This design was run with a modified .lib file in place of the original IHP SG13G2 PDK's. Gate delays, capacitances and power were changed (see the excerpt below), so these are not the results of the original IHP SG13G2. The PDK's .lef, .gds and wire RC files are unchanged.

`src/rtl/event_byte_serializer_pkg.sv`:
```
// Shared types for the event byte serializer slice.
// Optional marker byte is enabled by defining SER_SYNC_MARKER_EN.
package lost_ser_pkg;

  typedef enum logic [1:0] {
    IDLE,
    SYNC,
    SEND
  } ser_state_t;

  localparam int BYTES_PER_WORD = 8;
  localparam int SEL_W = 3;
  localparam logic [7:0] DEF_SYNC_BYTE = 8'hA5;

  function automatic logic [7:0] word_byte(
    input logic [63:0] w,
    input logic [SEL_W-1:0] k
  );
    return w[{k, 3'b000} +: 8];
  endfunction

endpackage

```
`src/rtl/event_byte_serializer_if.sv`:
```
// Record-in / byte-out handshake bundle for the serializer.
// slave is the serializer side, master the producer/sink side.
interface event_byte_serializer_if;

  logic [63:0] in_word;
  logic in_valid;
  logic in_ready;
  logic [7:0] out_byte;
  logic out_valid;
  logic out_ready;

  modport slave (
    input  in_word,
    input  in_valid,
    input  out_ready,
    output in_ready,
    output out_byte,
    output out_valid
  );

  modport master (
    output in_word,
    output in_valid,
    output out_ready,
    input  in_ready,
    input  out_byte,
    input  out_valid
  );

endinterface

```
`src/rtl/event_byte_serializer_word_fifo2.sv`:
```
// Two-entry 64-bit record FIFO with synchronous flush.
// Caller must not push when full nor pop when empty.
module word_fifo2 (
  input  logic clk,
  input  logic rst_n,
  input  logic flush,
  input  logic push,
  input  logic [63:0] din,
  input  logic pop,
  output logic [63:0] dout,
  output logic full,
  output logic empty
);

  logic [63:0] mem [2];
  logic wp;
  logic rp;
  logic [1:0] cnt;

  assign full = cnt == 2'd2;
  assign empty = cnt == 2'd0;
  assign dout = mem[rp];

  always_ff @(posedge clk or negedge rst_n) begin
    if (!rst_n) begin
      mem[0] <= '0;
      mem[1] <= '0;
      wp <= 1'b0;
      rp <= 1'b0;
      cnt <= 2'd0;
    end else if (flush) begin
      wp <= 1'b0;
      rp <= 1'b0;
      cnt <= 2'd0;
    end else begin
      if (push) begin
        mem[wp] <= din;
        wp <= ~wp;
      end
      if (pop) rp <= ~rp;
      cnt <= cnt + {1'b0, push} - {1'b0, pop};
    end
  end

endmodule

```
`src/rtl/event_byte_serializer.sv`:
```
// Buffers 64-bit event records and streams them LSB byte first.
// Define SER_SYNC_MARKER_EN to prefix each record with SYNC_BYTE.
module event_byte_serializer
  import lost_ser_pkg::*;
#(
  parameter logic [7:0] SYNC_BYTE = DEF_SYNC_BYTE,
  parameter int unsigned CNT_W = 16
) (
  input  logic clk,
  input  logic rst_n,
  input  logic flush,
  event_byte_serializer_if.slave bus,
  output logic [SEL_W-1:0] byte_sel,
  output logic busy,
  output logic [CNT_W-1:0] word_count
);

`ifdef SER_SYNC_MARKER_EN
  localparam bit MARK = 1'b1;
  localparam ser_state_t FIRST = SYNC;
`else
  localparam bit MARK = 1'b0;
  localparam ser_state_t FIRST = SEND;
`endif

  ser_state_t state;
  logic [63:0] cur_word;
  logic [63:0] head;
  logic [7:0] obyte;
  logic ovld;
  logic full;
  logic empty;
  logic push;
  logic pop;
  logic hs;
  logic last;

  assign bus.in_ready = !full && !flush;
  assign bus.out_byte = obyte;
  assign bus.out_valid = ovld;

  assign push = bus.in_valid && !full && !flush;
  assign hs = ovld && bus.out_ready;
  assign last = byte_sel == SEL_W'(BYTES_PER_WORD - 1);
  assign busy = (state != IDLE) || !empty;

  // Reload straight from the FIFO on the last byte so records run back to back.
  assign pop = !flush && !empty &&
               ((state == IDLE) ||
                (state == SEND && hs && last));

  word_fifo2 u_fifo (
    .clk   (clk),
    .rst_n (rst_n),
    .flush (flush),
    .push  (push),
    .din   (bus.in_word),
    .pop   (pop),
    .dout  (head),
    .full  (full),
    .empty (empty)
  );

  always_ff @(posedge clk or negedge rst_n) begin
    if (!rst_n) begin
      state <= IDLE;
      cur_word <= '0;
      obyte <= '0;
      ovld <= 1'b0;
      byte_sel <= '0;
      word_count <= '0;
    end else if (flush) begin
      state <= IDLE;
      ovld <= 1'b0;
      byte_sel <= '0;
    end else begin
      if (state == SEND && hs && last)
        word_count <= word_count + CNT_W'(1);
      if (pop) begin
        cur_word <= head;
        byte_sel <= '0;
        ovld <= 1'b1;
        state <= FIRST;
        obyte <= MARK ? SYNC_BYTE : head[7:0];
      end else begin
        unique case (state)
          IDLE: ;
`ifdef SER_SYNC_MARKER_EN
          SYNC: begin
            if (hs) begin
              state <= SEND;
              obyte <= cur_word[7:0];
            end
          end
`endif
          SEND: begin
            if (hs) begin
              if (last) begin
                state <= IDLE;
                ovld <= 1'b0;
              end else begin
                byte_sel <= byte_sel + SEL_W'(1);
                obyte <= word_byte(cur_word, byte_sel + SEL_W'(1));
              end
            end
          end
          default: begin
            state <= IDLE;
            ovld <= 1'b0;
          end
        endcase
      end
    end
  end

endmodule

```
`src/flat_wrapper.sv`:
```
// flat-port wrapper written by rule: the top's interface ports become plain ports
module event_byte_serializer_flat import lost_ser_pkg::*;
#(
  parameter logic [7:0] SYNC_BYTE = DEF_SYNC_BYTE,
  parameter int unsigned CNT_W = 16
)
  (clk, rst_n, flush, byte_sel, busy, word_count, bus_in_word, bus_in_valid, bus_out_ready, bus_in_ready, bus_out_byte, bus_out_valid);
  event_byte_serializer_if bus_i ();
  input  logic clk;
  input  logic rst_n;
  input  logic flush;
  output logic [SEL_W-1:0] byte_sel;
  output logic busy;
  output logic [CNT_W-1:0] word_count;
  input wire logic [$bits(bus_i.in_word)-1:0] bus_in_word;
  input wire logic [$bits(bus_i.in_valid)-1:0] bus_in_valid;
  input wire logic [$bits(bus_i.out_ready)-1:0] bus_out_ready;
  output wire logic [$bits(bus_i.in_ready)-1:0] bus_in_ready;
  output wire logic [$bits(bus_i.out_byte)-1:0] bus_out_byte;
  output wire logic [$bits(bus_i.out_valid)-1:0] bus_out_valid;
  assign bus_i.in_word = bus_in_word;
  assign bus_i.in_valid = bus_in_valid;
  assign bus_i.out_ready = bus_out_ready;
  assign bus_in_ready = bus_i.in_ready;
  assign bus_out_byte = bus_i.out_byte;
  assign bus_out_valid = bus_i.out_valid;
  event_byte_serializer #(.SYNC_BYTE(SYNC_BYTE), .CNT_W(CNT_W)) u_core (.clk(clk), .rst_n(rst_n), .flush(flush), .bus(bus_i), .byte_sel(byte_sel), .busy(busy), .word_count(word_count));
endmodule
```
`config.mk`:
```
export PLATFORM = ihp-sg13g2
export DESIGN_NAME = event_byte_serializer_flat
export DESIGN_NICKNAME = d
export VERILOG_FILES = /design/src/rtl/event_byte_serializer_pkg.sv /design/src/rtl/event_byte_serializer_if.sv /design/src/rtl/event_byte_serializer_word_fifo2.sv /design/src/rtl/event_byte_serializer.sv /design/src/flat_wrapper.sv
export SDC_FILE = /design/constraint.sdc
export NUM_CORES = 1
export LEC_CHECK = 0
export BUFFER_PORTS_ARGS = -buffer_cell sg13g2_buf_2
export CAP_MARGIN = 20
export CORE_AREA = 30 30 229 232
export CTS_CLUSTER_SIZE = 6
export DETAILED_ROUTE_END_ITERATION = 12
export DIE_AREA = 0 0 259 262
export LIB_FILES = /design/modified/sg13g2_stdcell_typ_1p20V_25C.lib
export PLACE_DENSITY = 0.76
export SYNTH_ARGS = -nofsm -noshare
export SYNTH_HDL_FRONTEND = slang
export SYNTH_SLANG_ARGS = --single-unit
```
`constraint.sdc`:
```
create_clock -name clk -period 2.2 [get_ports clk]
set_input_delay 0.44 -clock clk [delete_from_list [all_inputs] [get_ports clk]]
set_output_delay 0.44 -clock clk [all_outputs]
set_load 0.02 [all_outputs]
```
`ihp-sg13g2_excerpts/config.mk`:
```
# From ihp-sg13g2/config.mk (excerpt)
# A value set with ?= is a default, which the design's own settings replace.
export DONT_USE_CELLS += \
sg13g2_lgcp_1 \
sg13g2_sighold \
sg13g2_slgcp_1 \
sg13g2_dfrbp_2
export IO_PLACER_V ?= Metal2
export IO_PLACER_H ?= Metal3
export MIN_ROUTING_LAYER    ?= Metal2
export MAX_ROUTING_LAYER    ?= Metal5
```
`ihp-sg13g2_excerpts/tech.lef`:
```
# From ihp-sg13g2/lef/sg13g2_tech.lef (excerpt)
LAYER Metal2
  TYPE ROUTING ;
  DIRECTION VERTICAL ;
  PITCH 0.48 ;
  WIDTH 0.20 ;
END Metal2
LAYER Metal3
  TYPE ROUTING ;
  DIRECTION HORIZONTAL ;
  PITCH 0.42 ;
  WIDTH 0.20 ;
END Metal3
LAYER Metal4
  TYPE ROUTING ;
  DIRECTION VERTICAL ;
  PITCH 0.48 ;
  WIDTH 0.20 ;
END Metal4
LAYER Metal5
  TYPE ROUTING ;
  DIRECTION HORIZONTAL ;
  PITCH 0.42 ;
  WIDTH 0.20 ;
END Metal5
# From ihp-sg13g2/lef/sg13g2_stdcell.lef (excerpt)
SITE CoreSite
  CLASS CORE ;
  SIZE 0.48 BY 3.78 ;
END CoreSite
```
`ihp-sg13g2_excerpts/setRC.tcl`:
```
# From ihp-sg13g2/setRC.tcl (excerpt)
# kohm/um and pF/um, for estimates until the routed wires are extracted.
set_layer_rc -layer Metal2 -resistance 2.53519E-03 -capacitance 1.69121E-04
set_layer_rc -layer Metal3 -resistance 1.54329E-03 -capacitance 1.82832E-04
set_layer_rc -layer Metal4 -resistance 6.31424E-04 -capacitance 1.66454E-04
set_layer_rc -layer Metal5 -resistance 6.84051E-04 -capacitance 8.57431E-05
set_wire_rc -signal -resistance 2.07259E-03 -capacitance 1.73072E-04
set_wire_rc -clock -resistance 2.48603E-03 -capacitance 1.44812E-04
```
`ihp-sg13g2_excerpts/modified/cells.lib`:
```
/* modified .lib: these are not the original PDK's values */
/* An excerpt, not the whole library; the values are the modified ones that the flow read. It holds,
   for a selection of cell families, the type with the most instances after synthesis of run 1. It
   also covers part of the worst setup path after synthesis of run 1. Some of that path's arcs have
   their delay table, with only the index points near the path's slews and loads. Where several
   tables fit an arc's edges, the slowest sets its delay; tables that set no delay on this path are
   left out. Further tables are examples, with their first few index points only. Other cells,
   attributes and tables are omitted. */
/* /design/modified/sg13g2_stdcell_typ_1p20V_25C.lib (modified) */
library (sg13g2_stdcell_typ_1p20V_25C) {
  delay_model : table_lookup;
  capacitive_load_unit (1,pf);
  leakage_power_unit : "1pW";
  time_unit : "1ns";
  voltage_unit : "1V";
  nom_voltage : 1.2;
  power_lut_template (POWER_7x7ds1) {
    variable_1 : input_transition_time;
    variable_2 : total_output_net_capacitance;
  }
  lu_table_template (TIMING_DELAY_7x7ds1) {
    variable_1 : input_net_transition;
    variable_2 : total_output_net_capacitance;
  }
  power_lut_template (passive_POWER_7x1ds1) {
    variable_1 : input_transition_time;
  }
  cell (sg13g2_a21oi_1) {
    area : 9.072;
    cell_leakage_power : 122.49;
    pin (Y) {
      direction : "output";
      function : "!((A1*A2)+B1)";
      timing () {
        related_pin : "A1";
        timing_sense : negative_unate;
        timing_type : combinational;
        cell_rise (TIMING_DELAY_7x7ds1) {
          index_1 ("0.0186, 0.0966");
          index_2 ("0.001, 0.0234");
          values ( \
            "0.0290843, 0.110796", \
            "0.0450416, 0.13092" \
          );
        }
      }
      internal_power () {
        related_pin : "B1";
        rise_power (POWER_7x7ds1) {
          index_1 ("0.0186, 0.0966");
          index_2 ("0.001, 0.0234");
          values ( \
            "0.00436546, 0.00523647", \
            "0.00424975, 0.00475202" \
          );
        }
      }
    }
    pin (A1) {
      direction : "input";
      capacitance : 0.00213988;
    }
    pin (A2) {
      direction : "input";
      capacitance : 0.00216514;
    }
    pin (B1) {
      direction : "input";
      capacitance : 0.00204359;
    }
  }
  cell (sg13g2_and3_1) {
    area : 12.7008;
    cell_leakage_power : 165.728;
    pin (X) {
      direction : "output";
      function : "(A*B*C)";
      timing () {
        related_pin : "A";
        timing_sense : positive_unate;
        timing_type : combinational;
        cell_rise (TIMING_DELAY_7x7ds1) {
          index_1 ("0.0186, 0.0966");
          index_2 ("0.001, 0.0234, 0.039");
          values ( \
            "0.0737183, 0.135717, 0.171766", \
            "0.099794, 0.162211, 0.198497" \
          );
        }
      }
    }
    pin (A) {
      direction : "input";
      capacitance : 0.00261179;
    }
    pin (B) {
      direction : "input";
      capacitance : 0.00258984;
    }
    pin (C) {
      direction : "input";
      capacitance : 0.00259815;
    }
  }
  cell (sg13g2_buf_1) {
    area : 7.2576;
    cell_leakage_power : 218.428;
    pin (X) {
      direction : "output";
      function : "A";
    }
    pin (A) {
      direction : "input";
      capacitance : 0.00224076;
    }
  }
  cell (sg13g2_buf_2) {
    area : 9.072;
    pin (X) {
      direction : "output";
      function : "A";
      timing () {
        related_pin : "A";
        timing_sense : positive_unate;
        timing_type : combinational;
        cell_fall (TIMING_DELAY_7x7ds1) {
          index_1 ("0.0186, 0.0966");
          index_2 ("0.001, 0.0468");
          values ( \
            "0.0622687, 0.125019", \
            "0.0992753, 0.163352" \
          );
        }
      }
    }
    pin (A) {
      direction : "input";
      capacitance : 0.00259307;
    }
  }
  cell (sg13g2_buf_4) {
    area : 14.5152;
    pin (X) {
      direction : "output";
      function : "A";
      timing () {
        related_pin : "A";
        timing_sense : positive_unate;
        timing_type : combinational;
        cell_fall (TIMING_DELAY_7x7ds1) {
          index_1 ("0.0186, 0.0966, 0.174");
          index_2 ("0.001, 0.0936");
          values ( \
            "0.0636935, 0.129179", \
            "0.101842, 0.168356", \
            "0.127016, 0.195657" \
          );
        }
      }
    }
    pin (A) {
      direction : "input";
      capacitance : 0.00366513;
    }
  }
  cell (sg13g2_dfrbpq_1) {
    area : 48.9888;
    cell_leakage_power : 908.718;
    pin (Q) {
      direction : "output";
      function : "IQ";
      timing () {
        related_pin : "CLK";
        timing_sense : non_unate;
        timing_type : rising_edge;
        cell_rise (TIMING_DELAY_7x7ds1) {
          index_1 ("0.0186, 0.0966, 0.174");
          index_2 ("0.001, 0.0234, 0.039");
          values ( \
            "0.140681, 0.1994, 0.238385", \
            "0.174495, 0.233732, 0.272821", \
            "0.197597, 0.256725, 0.295804" \
          );
        }
      }
    }
    pin (CLK) {
      direction : "input";
      capacitance : 0.00216035;
      internal_power () {
        rise_power (passive_POWER_7x1ds1) {
          index_1 ("0.0186, 0.0966");
          values ( \
            "0.0171225, 0.0165238" \
          );
        }
      }
    }
    pin (D) {
      direction : "input";
      capacitance : 0.0011073;
    }
    pin (RESET_B) {
      direction : "input";
      capacitance : 0.00396759;
    }
    ff (IQ,IQN) {
      clear : "RESET_B'";
      clocked_on : "CLK";
      next_state : "D";
    }
  }
  cell (sg13g2_inv_1) {
    area : 5.4432;
    cell_leakage_power : 148.688;
    pin (Y) {
      direction : "output";
      function : "!(A)";
      timing () {
        related_pin : "A";
        timing_sense : negative_unate;
        timing_type : combinational;
        cell_rise (TIMING_DELAY_7x7ds1) {
          index_1 ("0.0186, 0.0966, 0.174");
          index_2 ("0.001, 0.0234, 0.039");
          values ( \
            "0.0141896, 0.0585789, 0.0884145", \
            "0.027485, 0.0878915, 0.118916", \
            "0.0341269, 0.111111, 0.145754" \
          );
        }
      }
    }
    pin (A) {
      direction : "input";
      capacitance : 0.00220794;
    }
  }
  cell (sg13g2_mux2_1) {
    area : 18.144;
    cell_leakage_power : 391.679;
    pin (X) {
      direction : "output";
      function : "(!S*A0)+(S*A1)";
      timing () {
        related_pin : "S";
        timing_sense : negative_unate;
        timing_type : combinational;
        when : "(A0 * !A1)";
        cell_rise (TIMING_DELAY_7x7ds1) {
          index_1 ("0.0186, 0.0966");
          index_2 ("0.001, 0.0234, 0.039");
          values ( \
            "0.0947608, 0.151539, 0.187359", \
            "0.122068, 0.178931, 0.214763" \
          );
        }
      }
      internal_power () {
        related_pin : "S";
        rise_power (POWER_7x7ds1) {
          index_1 ("0.0186, 0.0966");
          index_2 ("0.001, 0.0234, 0.039");
          values ( \
            "0.0149767, 0.0156047, 0.01565", \
            "0.014826, 0.0154221, 0.0155185" \
          );
        }
      }
    }
    pin (A0) {
      direction : "input";
      capacitance : 0.00205761;
    }
    pin (A1) {
      direction : "input";
      capacitance : 0.00213461;
    }
    pin (S) {
      direction : "input";
      capacitance : 0.00373723;
    }
  }
  cell (sg13g2_nand3_1) {
    area : 9.072;
    cell_leakage_power : 165.651;
    pin (Y) {
      direction : "output";
      function : "!(A*B*C)";
      timing () {
        related_pin : "C";
        timing_sense : negative_unate;
        timing_type : combinational;
        cell_fall (TIMING_DELAY_7x7ds1) {
          index_1 ("0.0966, 0.174, 0.3294");
          index_2 ("0.001, 0.0234, 0.039");
          values ( \
            "0.04642, 0.125307, 0.177627", \
            "0.0559378, 0.140102, 0.193112", \
            "0.0690194, 0.16544, 0.221503" \
          );
        }
      }
    }
    pin (A) {
      direction : "input";
      capacitance : 0.00287977;
    }
    pin (B) {
      direction : "input";
      capacitance : 0.00300949;
    }
    pin (C) {
      direction : "input";
      capacitance : 0.00297917;
    }
  }
  cell (sg13g2_nor2_1) {
    area : 7.2576;
    cell_leakage_power : 112.776;
    pin (Y) {
      direction : "output";
      function : "!(A+B)";
      timing () {
        related_pin : "A";
        timing_sense : negative_unate;
        timing_type : combinational;
        cell_rise (TIMING_DELAY_7x7ds1) {
          index_1 ("0.0186, 0.0966, 0.174");
          index_2 ("0.001, 0.0234");
          values ( \
            "0.0255882, 0.105479", \
            "0.0400225, 0.124464", \
            "0.0478655, 0.14103" \
          );
        }
      }
    }
    pin (A) {
      direction : "input";
      capacitance : 0.00218929;
    }
    pin (B) {
      direction : "input";
      capacitance : 0.00210172;
    }
  }
  cell (sg13g2_o21ai_1) {
    area : 9.072;
    cell_leakage_power : 177.296;
    pin (Y) {
      direction : "output";
      function : "!((A1+A2)*B1)";
      timing () {
        related_pin : "A1";
        timing_sense : negative_unate;
        timing_type : combinational;
        cell_rise (TIMING_DELAY_7x7ds1) {
          index_1 ("0.0186, 0.0966, 0.174");
          index_2 ("0.001, 0.0234");
          values ( \
            "0.0648363, 0.216918", \
            "0.0924879, 0.248351", \
            "0.110467, 0.275252" \
          );
        }
      }
    }
    pin (A1) {
      direction : "input";
      capacitance : 0.00246123;
    }
    pin (A2) {
      direction : "input";
      capacitance : 0.00243864;
    }
    pin (B1) {
      direction : "input";
      capacitance : 0.00234303;
    }
  }
  cell (sg13g2_xnor2_1) {
    area : 14.5152;
    cell_leakage_power : 372.005;
    pin (Y) {
      direction : "output";
      function : "!(A^B)";
      timing () {
        related_pin : "A";
        timing_sense : non_unate;
        timing_type : combinational;
        cell_rise (TIMING_DELAY_7x7ds1) {
          index_1 ("0.0186, 0.0966, 0.174");
          index_2 ("0.001, 0.0234");
          values ( \
            "0.0582038, 0.199464", \
            "0.0876734, 0.233884", \
            "0.105981, 0.263613" \
          );
        }
      }
    }
    pin (A) {
      direction : "input";
      capacitance : 0.00562179;
    }
    pin (B) {
      direction : "input";
      capacitance : 0.00508831;
    }
  }
}
```
The following results are with the modified .lib, not the original.
# Use of the excerpt's cells after synthesis of run 1
# lib_cell count total_area_um2
set synth_cell_usage {}
lappend synth_cell_usage {dfrbpq_1 224 10973.5}
lappend synth_cell_usage {mux2_1 143 2594.6}
lappend synth_cell_usage {a21oi_1 129 1170.3}
lappend synth_cell_usage {nor2_1 69 500.8}
lappend synth_cell_usage {nand3_1 23 208.7}
lappend synth_cell_usage {buf_1 19 137.9}
lappend synth_cell_usage {buf_4 16 232.2}
lappend synth_cell_usage {buf_2 13 117.9}
lappend synth_cell_usage {xnor2_1 11 159.7}
lappend synth_cell_usage {and3_1 9 114.3}
lappend synth_cell_usage {inv_1 5 27.2}
lappend synth_cell_usage {o21ai_1 4 36.3}
lappend synth_cell_usage {{other types (18)} 168 2148.0}
lappend synth_cell_usage {{all cells} 833 18421.3}

# Worst setup path after synthesis of run 1, arc by arc
# No wires, ideal clock.
dict set report synth_launch {
  kind {input port to flip-flop}
  port_arrival_ns 0.4400
}
# lib_cell arc edges input_transition_ns fanout load_pF cell_delay_ns out_arrival_ns
set synth_arcs {}
lappend synth_arcs {buf_2 A->X fall->fall 0.0000 10 0.0211 0.0809 0.5209}
lappend synth_arcs {nor2_1 A->Y fall->rise 0.0453 2 0.0231 0.1109 0.6318}
lappend synth_arcs {nand3_1 C->Y rise->fall 0.1252 1 0.0035 0.0590 0.6907}
lappend synth_arcs {buf_4 A->X fall->fall 0.0344 10 0.0349 0.0955 0.7862}
lappend synth_arcs {buf_2 A->X fall->fall 0.0423 10 0.0370 0.1232 0.9094}
lappend synth_arcs {mux2_1 S->X fall->rise 0.0695 1 0.0011 0.1128 1.0223}
dict set report synth_capture {
  t_arrival_ns 1.0223
  required_ns 2.0957
  path_slack_ns 1.0735
}

The following results are with the modified .lib, not the original.
==> results of run 1 <==
cells in the final DEF, fill, tap and decap left out, types with 3 or more instances in the layout:
master / Yosys / final
buf_2: 13 / 105
mux2_1: 143 / 143
buf_8: 16 / 10
mux4_1: 4 / 4
nand3b_1: 3 / 3
nor2_1: 69 / 69
and2_1: 6 / 6
buf_1: 19 / 119
xnor2_1: 11 / 11
inv_1: 5 / 5
nor3_1: 5 / 5
a21oi_1: 129 / 129
nor2b_1: 68 / 68
nand3_1: 23 / 23
dfrbpq_1: 224 / 224
nand2_1: 12 / 12
nand4_1: 6 / 6
nor3_2: 5 / 5
a221oi_1: 13 / 13
and3_1: 9 / 9
nor4_1: 3 / 3
nand2b_1: 3 / 3
xor2_1: 7 / 7
buf_16: 2 / 40
a21o_1: 6 / 6
a22oi_1: 7 / 7
o21ai_1: 4 / 4
worst max-delay path: stages (launching register included):
cell	delay, ns
dfrbpq_1	0.23
nand4_1	0.12
a221oi_1	0.22
buf_8	0.15
buf_1	0.10
buf_1	0.15
buf_1	0.17
nor2_1	0.04
a21oi_1	0.04
path summary, 6_finish.rpt:
| path | end | slack (ns) | depth (start not counted) |
|---|---|---|---|
| setup / recovery | u_core.cur_word[46] | 0.87 | 8 |
| hold / removal | u_core.cur_word[13] | 0.23 | 2 |
| setup reg to reg | u_core.cur_word[46] | 0.87 | 8 |
| hold reg to reg | u_core.cur_word[13] | 0.23 | 2 |
| max in group asynchronous | u_core.u_fifo.mem[60] | 1.12 | 4 |
| min in group asynchronous | u_core.u_fifo.mem[39] | 0.46 | 2 |
layout make-up:
type | count | area share (%)
flip-flops and latches | 224 | 51.4
repair buffers | 226 | 8.68
inverters | 5 | 0.127
clock buffers | 49 | 9.49
clock inverters | 1 | 0.0510
multi-input cells | 538 | 30.3
power breakdown:
group          total (W)  internal (W)  switching [W]
registers         0.0111        0.0108       0.000338
logic            0.00192       0.00133       0.000590
clock network    0.00470       0.00351        0.00119
flip-flops by register name (all words and copies together) (netlist names):
register / flops
u_core.bus.out_byte: 8
u_core.cur_word: 64
u_core.u_fifo.cnt: 2
u_core.word_count: 16
u_core.u_fifo.mem: 128
u_core.byte_sel: 3
u_core.u_fifo.wp: 1
u_core.u_fifo.rp: 1
u_core.state: 1
metrics by stage:
| step | total power [W] | cells | hold slack, ns | setup slack, ns |
|---|---|---|---|---|
| floorplan | 0.0126 | 833 | 0.213 | 1.07 |
| global placement | 0.0130 | 991 | 0.221 | 0.658 |
| detailed placement | 0.0131 | 993 | 0.224 | 0.606 |
| CTS | 0.0178 | 1043 | 0.232 | 0.880 |
| global route | 0.0182 | 1043 | 0.219 | 0.761 |
| finish | 0.0177 | 1043 | 0.231 | 0.870 |
per-layer routing:
metal	up-vias	track usage (%)
Metal1	3538	-
Metal5	-	0
Metal4	0	0.133
Metal3	51	10.8
Metal2	2931	14.8
cells by family after synthesis:
group	Yosys count	synth area share (%)
buffers and inverters	71	5.34
AND/OR/NAND/NOR	214	10.4
multiplexers	147	14.9
flip-flops	224	59.6
AO/OA/AOI/OAI	159	8.40
XOR/XNOR	18	1.42
==> metrics.md, run 1 <==
| Metric | Value |
|---|---|
| DP HPWL | 24800 um |
| CTS Sinks | around 220 |
| Max VDD drop | around 0.0089 V |
| Port bufs | approximately 100 |
| Util after Layout | between 50% and 60% |
| Root Driver | buf_8 |
| Post-CTS Setup Inserts | 0 |
| IO Pins | roughly 100 |
| Largest net degree at the start of global routing | 9 |
| Endpoint arrival time on the critical path | between 1.5 and 2 ns |
| Routed WL | about 32000 um |
| Unrepaired setup endpoints after global routing | false |
| Metal4 Wirelength | approximately 430 um |
| Startpoint Class | flip-flop |
| Final Hold Viols | 0 |
| Metal2 Routed Length | 16800 um |
| # resized after CTS | 0 |
| Max Used Layer | Metal4 |
| All-Layer GR Usage | under 10% |
| CTS Buf Count | 47 |
| Worst clock skew | between 0.008 and 0.009 ns |
| Vias per cell | ~6.3 |
| Vias | 6520 |
| Post-DP Area | approximately 19000 um^2 |
| DIE HEIGHT | approximately 260 um |
| Clock transition at path regs | about 0.020 ns |
| Multi-input gate area | between 6000 and 7000 um^2 |
| Starting DRT DRC Count | roughly 360 |
| Clock Path Buffers | 3 |
| Share of layout cells above drive strength 1 | roughly 16% |
| Worst Tran Pin Value | about 0.33 ns |
| Largest area contributor in the netlist | dfrbpq_1 |
| P&R area growth vs syn | 15.9% |
| Mapped Avg Cell Area | 22.1 um^2 |
| Max-fanout violation count | 0 |
| Setup violators final | 0 |
| Post-synthesis sequential area ratio | between 50% and 60% |
| Core box area | between 30000 and 40000 um^2 |
| Cells after Synth | between 800 and 900 |
| WL Metal3 | ~15000 um |
| H-tree levels | 3 |
| Synth top area share | about three fifths |
| Hold Buf Count CTS | 0 |
| First-pass GRT wire length | 50000 um |
| P per Cell Area | between 800 and 900 nW/um^2 |
| Register area | between 10000 and 15000 um^2 |
| Reg-to-reg startpoint | u_core.byte_sel[0] |
| Cell Area, Synth | between 15000 and 20000 um^2 |
| FF+latch count, synth | roughly 220 |
| Max-cap check violation count | 0 |
| Critical hold path startpoint | u_core.cur_word[13] |
| Min Tclk post-route | between 1 and 1.5 ns |
| Final nets | roughly 1.1k |
| Hold Crit Class | flip-flop to flip-flop |
| Leakage | ~1900 nW |
| Initial Utilization | a little under half |
| Site Rows | 53 |
| Outcome | finished, final reports clean |
| Clock latency on the worst-skew pair | ~0.31 ns |
| Slew Limit Headroom | approximately 87% |
| CP Capture Type | flip-flop |
| Fmax | approximately 750 MHz |
| Grt ovf | 0 |
| CP Max Fanout | 8 |
| Fin area | around 21000 um^2 |
| Most common library cells after synthesis | dfrbpq_1 (224), mux2_1 (143), a21oi_1 (129) |
| Filler Cell Count | slightly above 2k |
| Total negative slack | 0 ns |
| Synth Net Count | approximately 900 |
| Number of antenna violations at the first check in global routing | 0 |
| Vias in the first global route | just over 7k |
| Count leader, synth | dfrbpq_1 |
| Die width | approximately 260 um |
| Library cells used by synthesis | 30 |
| Synth Flop Type | dfrbpq_1 |
| # diodes | 0 |
| Crit path kind | flip-flop to flip-flop |
| Full die area | 67900 um^2 |
| TAP cells | 0 |
| ANT nets after route | 0 |
| Slew Limit Fails | 0 |
| Critical Path RT | ~2.4 ns |
| Period utilisation layout | between 60% and 70% |
| Critical Path Source | u_core.byte_sel[0] |
| Yosys warning total | 1 |
| CTS tree | built |
| DRC | 0 |
| Top cells by area, synth | dfrbpq_1 (60%), mux2_1 (14%), a21oi_1 (6.4%) |
| DR pass1 iterations | 4 |
| Routability cong. | 0.516 |
| Avg WL per Cell | 30.9 um |
Note: power is estimated with default switching activity, not from simulation.
==> inputs of run 2 (changes only) <==
- ABC_AREA: default -> 1
- CORE_AREA: 30 30 229 232 -> 30 30 231 234
- DIE_AREA: 0 0 259 262 -> 0 0 261 264
- clock period: 2.2 -> 1.38 ns (I/O delays scaled with it)
The following results are with the modified .lib, not the original.
==> run 2 against run 1 <==
  * Cell area is 1.1% higher
  * Setup slack worse by 0.62 ns
  * Non-clock buffer count is 22 higher
  * Utilization is 0.051 points higher
  * First-iteration DRC count is 12% higher
  * Global-route usage is 0.27 points higher
  * Largest cell class unchanged
  * Largest power group unchanged
==> metrics.md, run 2 <==
| Metric | Value |
|---|---|
| Outcome | finished, final reports clean |
| Critical-path cell list | nand2_2 > nor2b_2 > nand2_1 > nand2_1 > nand2_2 > inv_1 > buf_2 > buf_1 > buf_1 > nor2_1 > a21oi_1 |
| Avg WL per Cell | 27.0 um (-13%) |
| Placed Cells | 1235 (+24%) |
| Total negative slack | 0 ns (unchanged) |
| Mapped Avg Cell Area | 17.7 um^2 (-20%) |
| Leakage | 1950 nW (about the same) |
| TAP cells | 0 (unchanged) |
| First-pass GRT wire length | 54000 um (+7.9%) |
| Die width | 261 um (+0.77%) |
| Slew Limit Headroom | 91.4% (+4.5 points) |
| Largest area contributor in the netlist | dfrbpq_1 |
| Clock Path Buffers | 3 (unchanged) |
| Design Power | 0.0333 W (+88%) |
| Number of antenna violations at the first check in global routing | 0 (unchanged) |
| # resized after CTS | 0 (unchanged) |
| Final std cells w/o fill | 1285 (+23%) |
| Max-cap check violation count | 0 (unchanged) |
| Final Hold Slack | 0.108 ns (-0.123 ns) |
| Clock transition at path regs | 0.02 ns (about the same) |
| Library cells used by synthesis | 29 (-3.3%) |
| P per Cell Area | 1540 nW/um^2 (+86%) |
| Metal2 Routed Length | 18000 um (+7.4%) |
| Critical Path RT | 1.58 ns (-0.81 ns) |
| Clock latency on the worst-skew pair | 0.31 ns (about the same) |
| CTS Buf Count | 47 (unchanged) |
| WL Metal3 | 16100 um (+7.6%) |
| Setup violators final | 0 (unchanged) |
| Cell Area, Synth | 18700 um^2 (+1.3%) |
| Routed WL | 34700 um (+7.7%) |
| FF+latch count, synth | 224 (unchanged) |
| Synth top area share | 58.8% (-0.75 points) |
| Hold Buf Count CTS | 0 (unchanged) |
| Core box area | 40200 um^2 (+0.97%) |
| Most common library cells after synthesis | dfrbpq_1 (224), nand2_1 (136), a21oi_1 (133) |
| Largest Register | u_core.u_fifo.mem |
| Startpoint Class | flip-flop |
| Unrepaired setup endpoints after global routing | false |
| Synth Flop Type | dfrbpq_1 |
| Starting DRT DRC Count | 405 (+12%) |
| DIE HEIGHT | 264 um (+0.76%) |
| Post-synthesis sequential area ratio | 58.8% (-0.75 points) |
| Top flop regs | u_core.u_fifo.mem (128), u_core.cur_word (64), u_core.word_count (16) |
| Largest register FFs | 128 (unchanged) |
| Synth Net Count | 1125 (+25%) |
| Top cells by area, synth | dfrbpq_1 (59%), a21oi_1 (6.5%), o21ai_1 (5.8%) |
| Fmax | 885 MHz (+18%) |
| Min Tclk post-route | 1.13 ns (-0.200 ns) |
| Metal4 Wirelength | 538 um (+26%) |
| Vias | 7749 (+19%) |
| Initial Utilization | 46.4% (+0.14 points) |
| Cells after Synth | 1056 (+27%) |
| Routability cong. | 0.511 (-0.91%) |
| Site Rows | 53 (unchanged) |
| CTS tree | built |
| Slew Limit Fails | 0 (unchanged) |
| Most common cell after layout, fill and taps aside | dfrbpq_1 |
| DR pass1 iterations | 5 (+1) |
| DRC | 0 (unchanged) |
| Hold Crit Class | input pin to flip-flop |
| Endpoint arrival time on the critical path | 1.33 ns (-0.19 ns) |
| Count leader, synth | dfrbpq_1 |
| P&R area growth vs syn | 15.7% |
| Period utilisation layout | 81.8% (+21 points) |
| Worst clock skew | 0.0105 ns (+0.00215 ns) |
| Grt ovf | 0 (unchanged) |
| CP Max Fanout | 8 (unchanged) |
| Commonest cells after routing, fill and taps aside | dfrbpq_1 (224), nand2_1 (136), a21oi_1 (133), buf_1 (133), o21ai_1 (120) |
| Vias in the first global route | 8065 (+13%) |
| Post-CTS Setup Inserts | 0 (unchanged) |
| Final nets | 1353 (+22%) |
| H-tree levels | 3 (unchanged) |
| Util after Layout | 53.7% (about the same) |
| Vias per cell | 6.03 (-3.5%) |
| Max VDD drop | 0.0404 V (+350%) |
| Yosys warning total | 1 (unchanged) |
| Filler Cell Count | 2170 (+5.3%) |
| Max-fanout violation count | 0 (unchanged) |
| Worst Tran Pin Value | 0.215 ns (-0.112 ns) |
| Final Hold Viols | 0 (unchanged) |
| Crit path kind | flip-flop to flip-flop |
| All-Layer GR Usage | 6.60% (+0.27 points) |
| Full die area | 68900 um^2 (+1.5%) |
| Port bufs | 98 (unchanged) |
| Share of layout cells above drive strength 1 | 13.7% (-1.9 points) |
| IO Pins | 99 (unchanged) |
| CTS Sinks | 224 (unchanged) |
| Largest net degree at the start of global routing | 9 (unchanged) |
| # diodes | 0 (unchanged) |
| ANT nets after route | 0 (unchanged) |
| Slowest-stage cell, CP | dfrbpq_1 |
| Root Driver | buf_8 |
| DP HPWL | 27100 um (+9.0%) |
| Slowest cell delay on critical path | 0.25 ns (+0.02 ns) |
| CP Capture Type | flip-flop |
run 2: changes by cell type after synthesis, sizes merged, moves of 22 or more:
cell / delta
mux2: -134
nand2: +127
o21ai: +116
inv: +85
nor2: +28
a22oi: +22
run 2: area by class of cell:
class	count	area [um^2]	area share [%]
repair buffers	248	2080	9.65
multi-input cells	673	6000	27.8
inverters	90	492	2.28
flip-flops and latches	224	11000	50.8
clock inverters	1	10.9	0.0504
clock buffers	49	2030	9.39
run 2: final timing paths:
path                                             start                endpoint  slack [ns]  cells past startpoint
worst min register to register  u_core.u_fifo.mem[121]  u_core.u_fifo.mem[121]        0.22                      2
min in group asynchronous                        rst_n   u_core.u_fifo.mem[21]        0.35                      2
worst min-delay path                   bus_in_word[56]  u_core.u_fifo.mem[120]        0.11                      3
worst max-delay path                u_core.byte_sel[0]     u_core.cur_word[52]        0.25                     11
worst max register to register      u_core.byte_sel[0]     u_core.cur_word[52]        0.25                     11
max in group asynchronous                        rst_n   u_core.u_fifo.mem[11]        0.50                      5
run 2: where the power goes:
| part | internal (W) | switching (W) |
|---|---|---|
| logic | 0.00310 | 0.00223 |
| registers | 0.0196 | 0.000896 |
| clock network | 0.00560 | 0.00189 |
run 2: logic make-up after synthesis:
| logic type | count (synthesis) | synth area share (%) |
|---|---|---|
| AND/OR/NAND/NOR | 351 | 15.0 |
| AO/OA/AOI/OAI | 300 | 15.2 |
| flip-flops | 224 | 58.8 |
| buffers and inverters | 159 | 9.03 |
| XOR/XNOR | 13 | 1.01 |
| multiplexers | 9 | 0.875 |
run 2: critical path: cells and delay by family (launching register included):
family                 cells  cell delay, ns
AO/OA/AOI/OAI              1            0.03
AND/OR/NAND/NOR            6            0.27
buffers and inverters      4            0.47
flip-flops                 1            0.25
run 2: stage by stage:
stage          area (um^2)  setup WS, ns
2_1_floorplan        18700         0.358
3_3_place_gp         19500         0.287
3_5_place_dp         19500         0.173
4_1_cts              21600         0.265
5_1_grt              21600         0.126
6_report             21600         0.251
run 2: layer usage:
metal	share of wire, %	track usage [%]
Metal2	52	15.6
Metal3	47	11.2
Metal4	1.6	0
Metal5	0	0
==> inputs of run 3 (changes only) <==
- clock period: 1.38 -> 1.1 ns (I/O delays scaled with it)
The following results are with the modified .lib, not the original.
==> run 3 against run 2 <==
  * Critical endpoint is now u_core.cur_word[29]
  * Critical path depth down 1
  * Sequential share of layout area decreased by 0.72 points
  * Utilization increased by 0.77 points
  * Largest power group unchanged
==> metrics.md, run 3 (same netlist as run 2, synthesis figures left out) <==
| Metric | Value |
|---|---|
| Util after Layout | 54.5% (+0.77 points) |
| Max VDD drop | 0.0272 V (-33%) |
| Hold Buf Count CTS | 0 (unchanged) |
| Routability cong. | 0.517 (+1.2%) |
| Total negative slack | 0 ns (unchanged) |
| Final nets | 1361 (+0.59%) |
| DIE HEIGHT | 264 um (unchanged) |
| Max-cap check violation count | 0 (unchanged) |
| Final Hold Viols | 0 (unchanged) |
| Vias in the first global route | 8227 (+2.0%) |
| Setup Slack @ Placement | 0.0614 ns (-0.112 ns) |
| H-tree levels | 3 (unchanged) |
| CTS Sinks | 224 (unchanged) |
| CP Capture Type | flip-flop |
| Crit path kind | flip-flop to flip-flop |
| Max-fanout violation count | 0 (unchanged) |
| Metal2 Routed Length | 17500 um (-2.5%) |
| DR pass1 iterations | 4 (-1) |
| Post-CTS Setup Inserts | 0 (unchanged) |
| Largest register FFs | 128 (unchanged) |
| Full die area | 68900 um^2 (unchanged) |
| CTS Buf Count | 47 (unchanged) |
| Clock Path Buffers | 3 (unchanged) |
| Startpoint Class | flip-flop |
| Hold Crit Class | input pin to flip-flop |
| ANT nets after route | 0 (unchanged) |
| Largest Register | u_core.u_fifo.mem |
| Min Tclk post-route | 0.993 ns (-0.137 ns) |
| # diodes | 0 (unchanged) |
| Critical Path RT | 1.29 ns (-0.29 ns) |
| Routed WL | 35000 um (+0.80%) |
| Outcome | finished, final reports clean |
| Filler Cell Count | 2156 (-0.65%) |
| Final WS setup | 0.107 ns (-0.143 ns) |
| Avg WL per Cell | 27.0 um (+0.18%) |
| DP HPWL | 27200 um (+0.26%) |
| Most common cell after layout, fill and taps aside | dfrbpq_1 |
| Fmax | 1010 MHz (+14%) |
| Die width | 261 um (unchanged) |
| WL Metal3 | 16500 um (+2.2%) |
| Clock transition at path regs | 0.02 ns (about the same) |
| Slew Limit Headroom | 92.1% (+0.69 points) |
| Vias per cell | 6.03 (about the same) |
| TAP cells | 0 (unchanged) |
| Vias | 7803 (+0.70%) |
| Setup violators final | 0 (unchanged) |
| First-pass GRT wire length | 54000 um (about the same) |
| Root Driver | buf_8 |
| CP Max Fanout | 8 (unchanged) |
| IO Pins | 99 (unchanged) |
| Number of antenna violations at the first check in global routing | 0 (unchanged) |
| Endpoint arrival time on the critical path | 1.19 ns (-0.14 ns) |
| Worst clock skew | 0.00949 ns (-0.000985 ns) |
| P per Cell Area | 1920 nW/um^2 (+24%) |
| Slowest-stage cell, CP | dfrbpq_1 |
| Initial Utilization | 46.4% (unchanged) |
| Port bufs | 98 (unchanged) |
| Commonest cells after routing, fill and taps aside | dfrbpq_1 (224), nand2_1 (136), a21oi_1 (133), buf_2 (121), o21ai_1 (120) |
| Slowest cell delay on critical path | 0.20 ns (-0.05 ns) |
| Unrepaired setup endpoints after global routing | false |
| Grt ovf | 0 (unchanged) |
| Final std cells w/o fill | 1293 (+0.62%) |
| All-Layer GR Usage | 6.59% (-0.011 points) |
| Metal4 Wirelength | 888 um (+65%) |
| Design Power | 0.0420 W (+26%) |
| Share of layout cells above drive strength 1 | 16.2% (+2.5 points) |
| CTS tree | built |
| DRC | 0 (unchanged) |
| P&R area growth vs syn | 17.3% |
| Top flop regs | u_core.u_fifo.mem (128), u_core.cur_word (64), u_core.word_count (16) |
| Leakage | 1940 nW (-0.56%) |
| Starting DRT DRC Count | 436 (+7.7%) |
| Period utilisation layout | 90.3% (+8.4 points) |
| Clock latency on the worst-skew pair | 0.31 ns (about the same) |
| Core box area | 40200 um^2 (unchanged) |
| Site Rows | 53 (unchanged) |
| Critical-path cell list | nand2_2 > nor2b_2 > nand2_1 > nand2_1 > nand2_2 > inv_1 > buf_1 > buf_1 > nor2_1 > a21oi_1 |
| Slew Limit Fails | 0 (unchanged) |
| Placed Cells | 1243 (+0.65%) |
| Worst Tran Pin Value | 0.198 ns (-0.0173 ns) |
| # resized after CTS | 0 (unchanged) |
| Largest net degree at the start of global routing | 9 (unchanged) |
[run 3: changes by cell type in the layout (fill, tap and decap cells not counted)]
cell / delta
buf_8: +9
buf_4: +11
buf_1: -25
buf_2: +13
[run 3: layer usage]
| metal | vias to the layer above | share of wire (%) | track usage (%) |
|---|---|---|---|
| Metal5 | - | 0.077 | 0 |
| Metal2 | 3548 | 50 | 15.3 |
| Metal1 | 4140 | - | - |
| Metal4 | 3 | 2.5 | 0.144 |
| Metal3 | 112 | 47 | 11.3 |
[run 3: final timing paths]
kind,from,endpoint,slack [ns],cells past startpoint
setup / recovery,u_core.byte_sel[1],u_core.cur_word[29],0.11,10
hold / removal,bus_in_word[59],u_core.u_fifo.mem[123],0.06,3
setup reg to reg,u_core.byte_sel[1],u_core.cur_word[29],0.11,10
hold reg to reg,u_core.u_fifo.mem[123],u_core.u_fifo.mem[123],0.23,2
max in group asynchronous,rst_n,u_core.u_fifo.mem[103],0.47,3
min in group asynchronous,rst_n,u_core.u_fifo.mem[18],0.25,2
[run 3: critical path: cells and delay by family (launching register included)]
family          cells  cell delay, ns
simple gates        6            0.20
flops               1            0.20
compound gates      1            0.03
buf+inv             3            0.45
[run 3: layout make-up]
cell class,instances,area [um^2],area share [%]
Clock buffer,49,2030,9.26
Clock inverter,1,10.9,0.0497
Inverter,90,492,2.25
Multi-Input combinational cell,673,6000,27.4
Sequential cell,224,11000,50.1
Timing Repair Buffer,256,2390,10.9
[run 3: stage by stage]
step	cell area (um^2)	hold slack (ns)
2_1_floorplan	18700	0.209
3_3_place_gp	19800	0.215
3_5_place_dp	19900	0.220
4_1_cts	21900	0.0325
5_1_grt	21900	0.0213
6_report	21900	0.0571
[run 3: report_power, final]
part / switching, W / internal, W
clock: 0.00237 / 0.00702
combinational: 0.00281 / 0.00410
sequential: 0.00114 / 0.0246
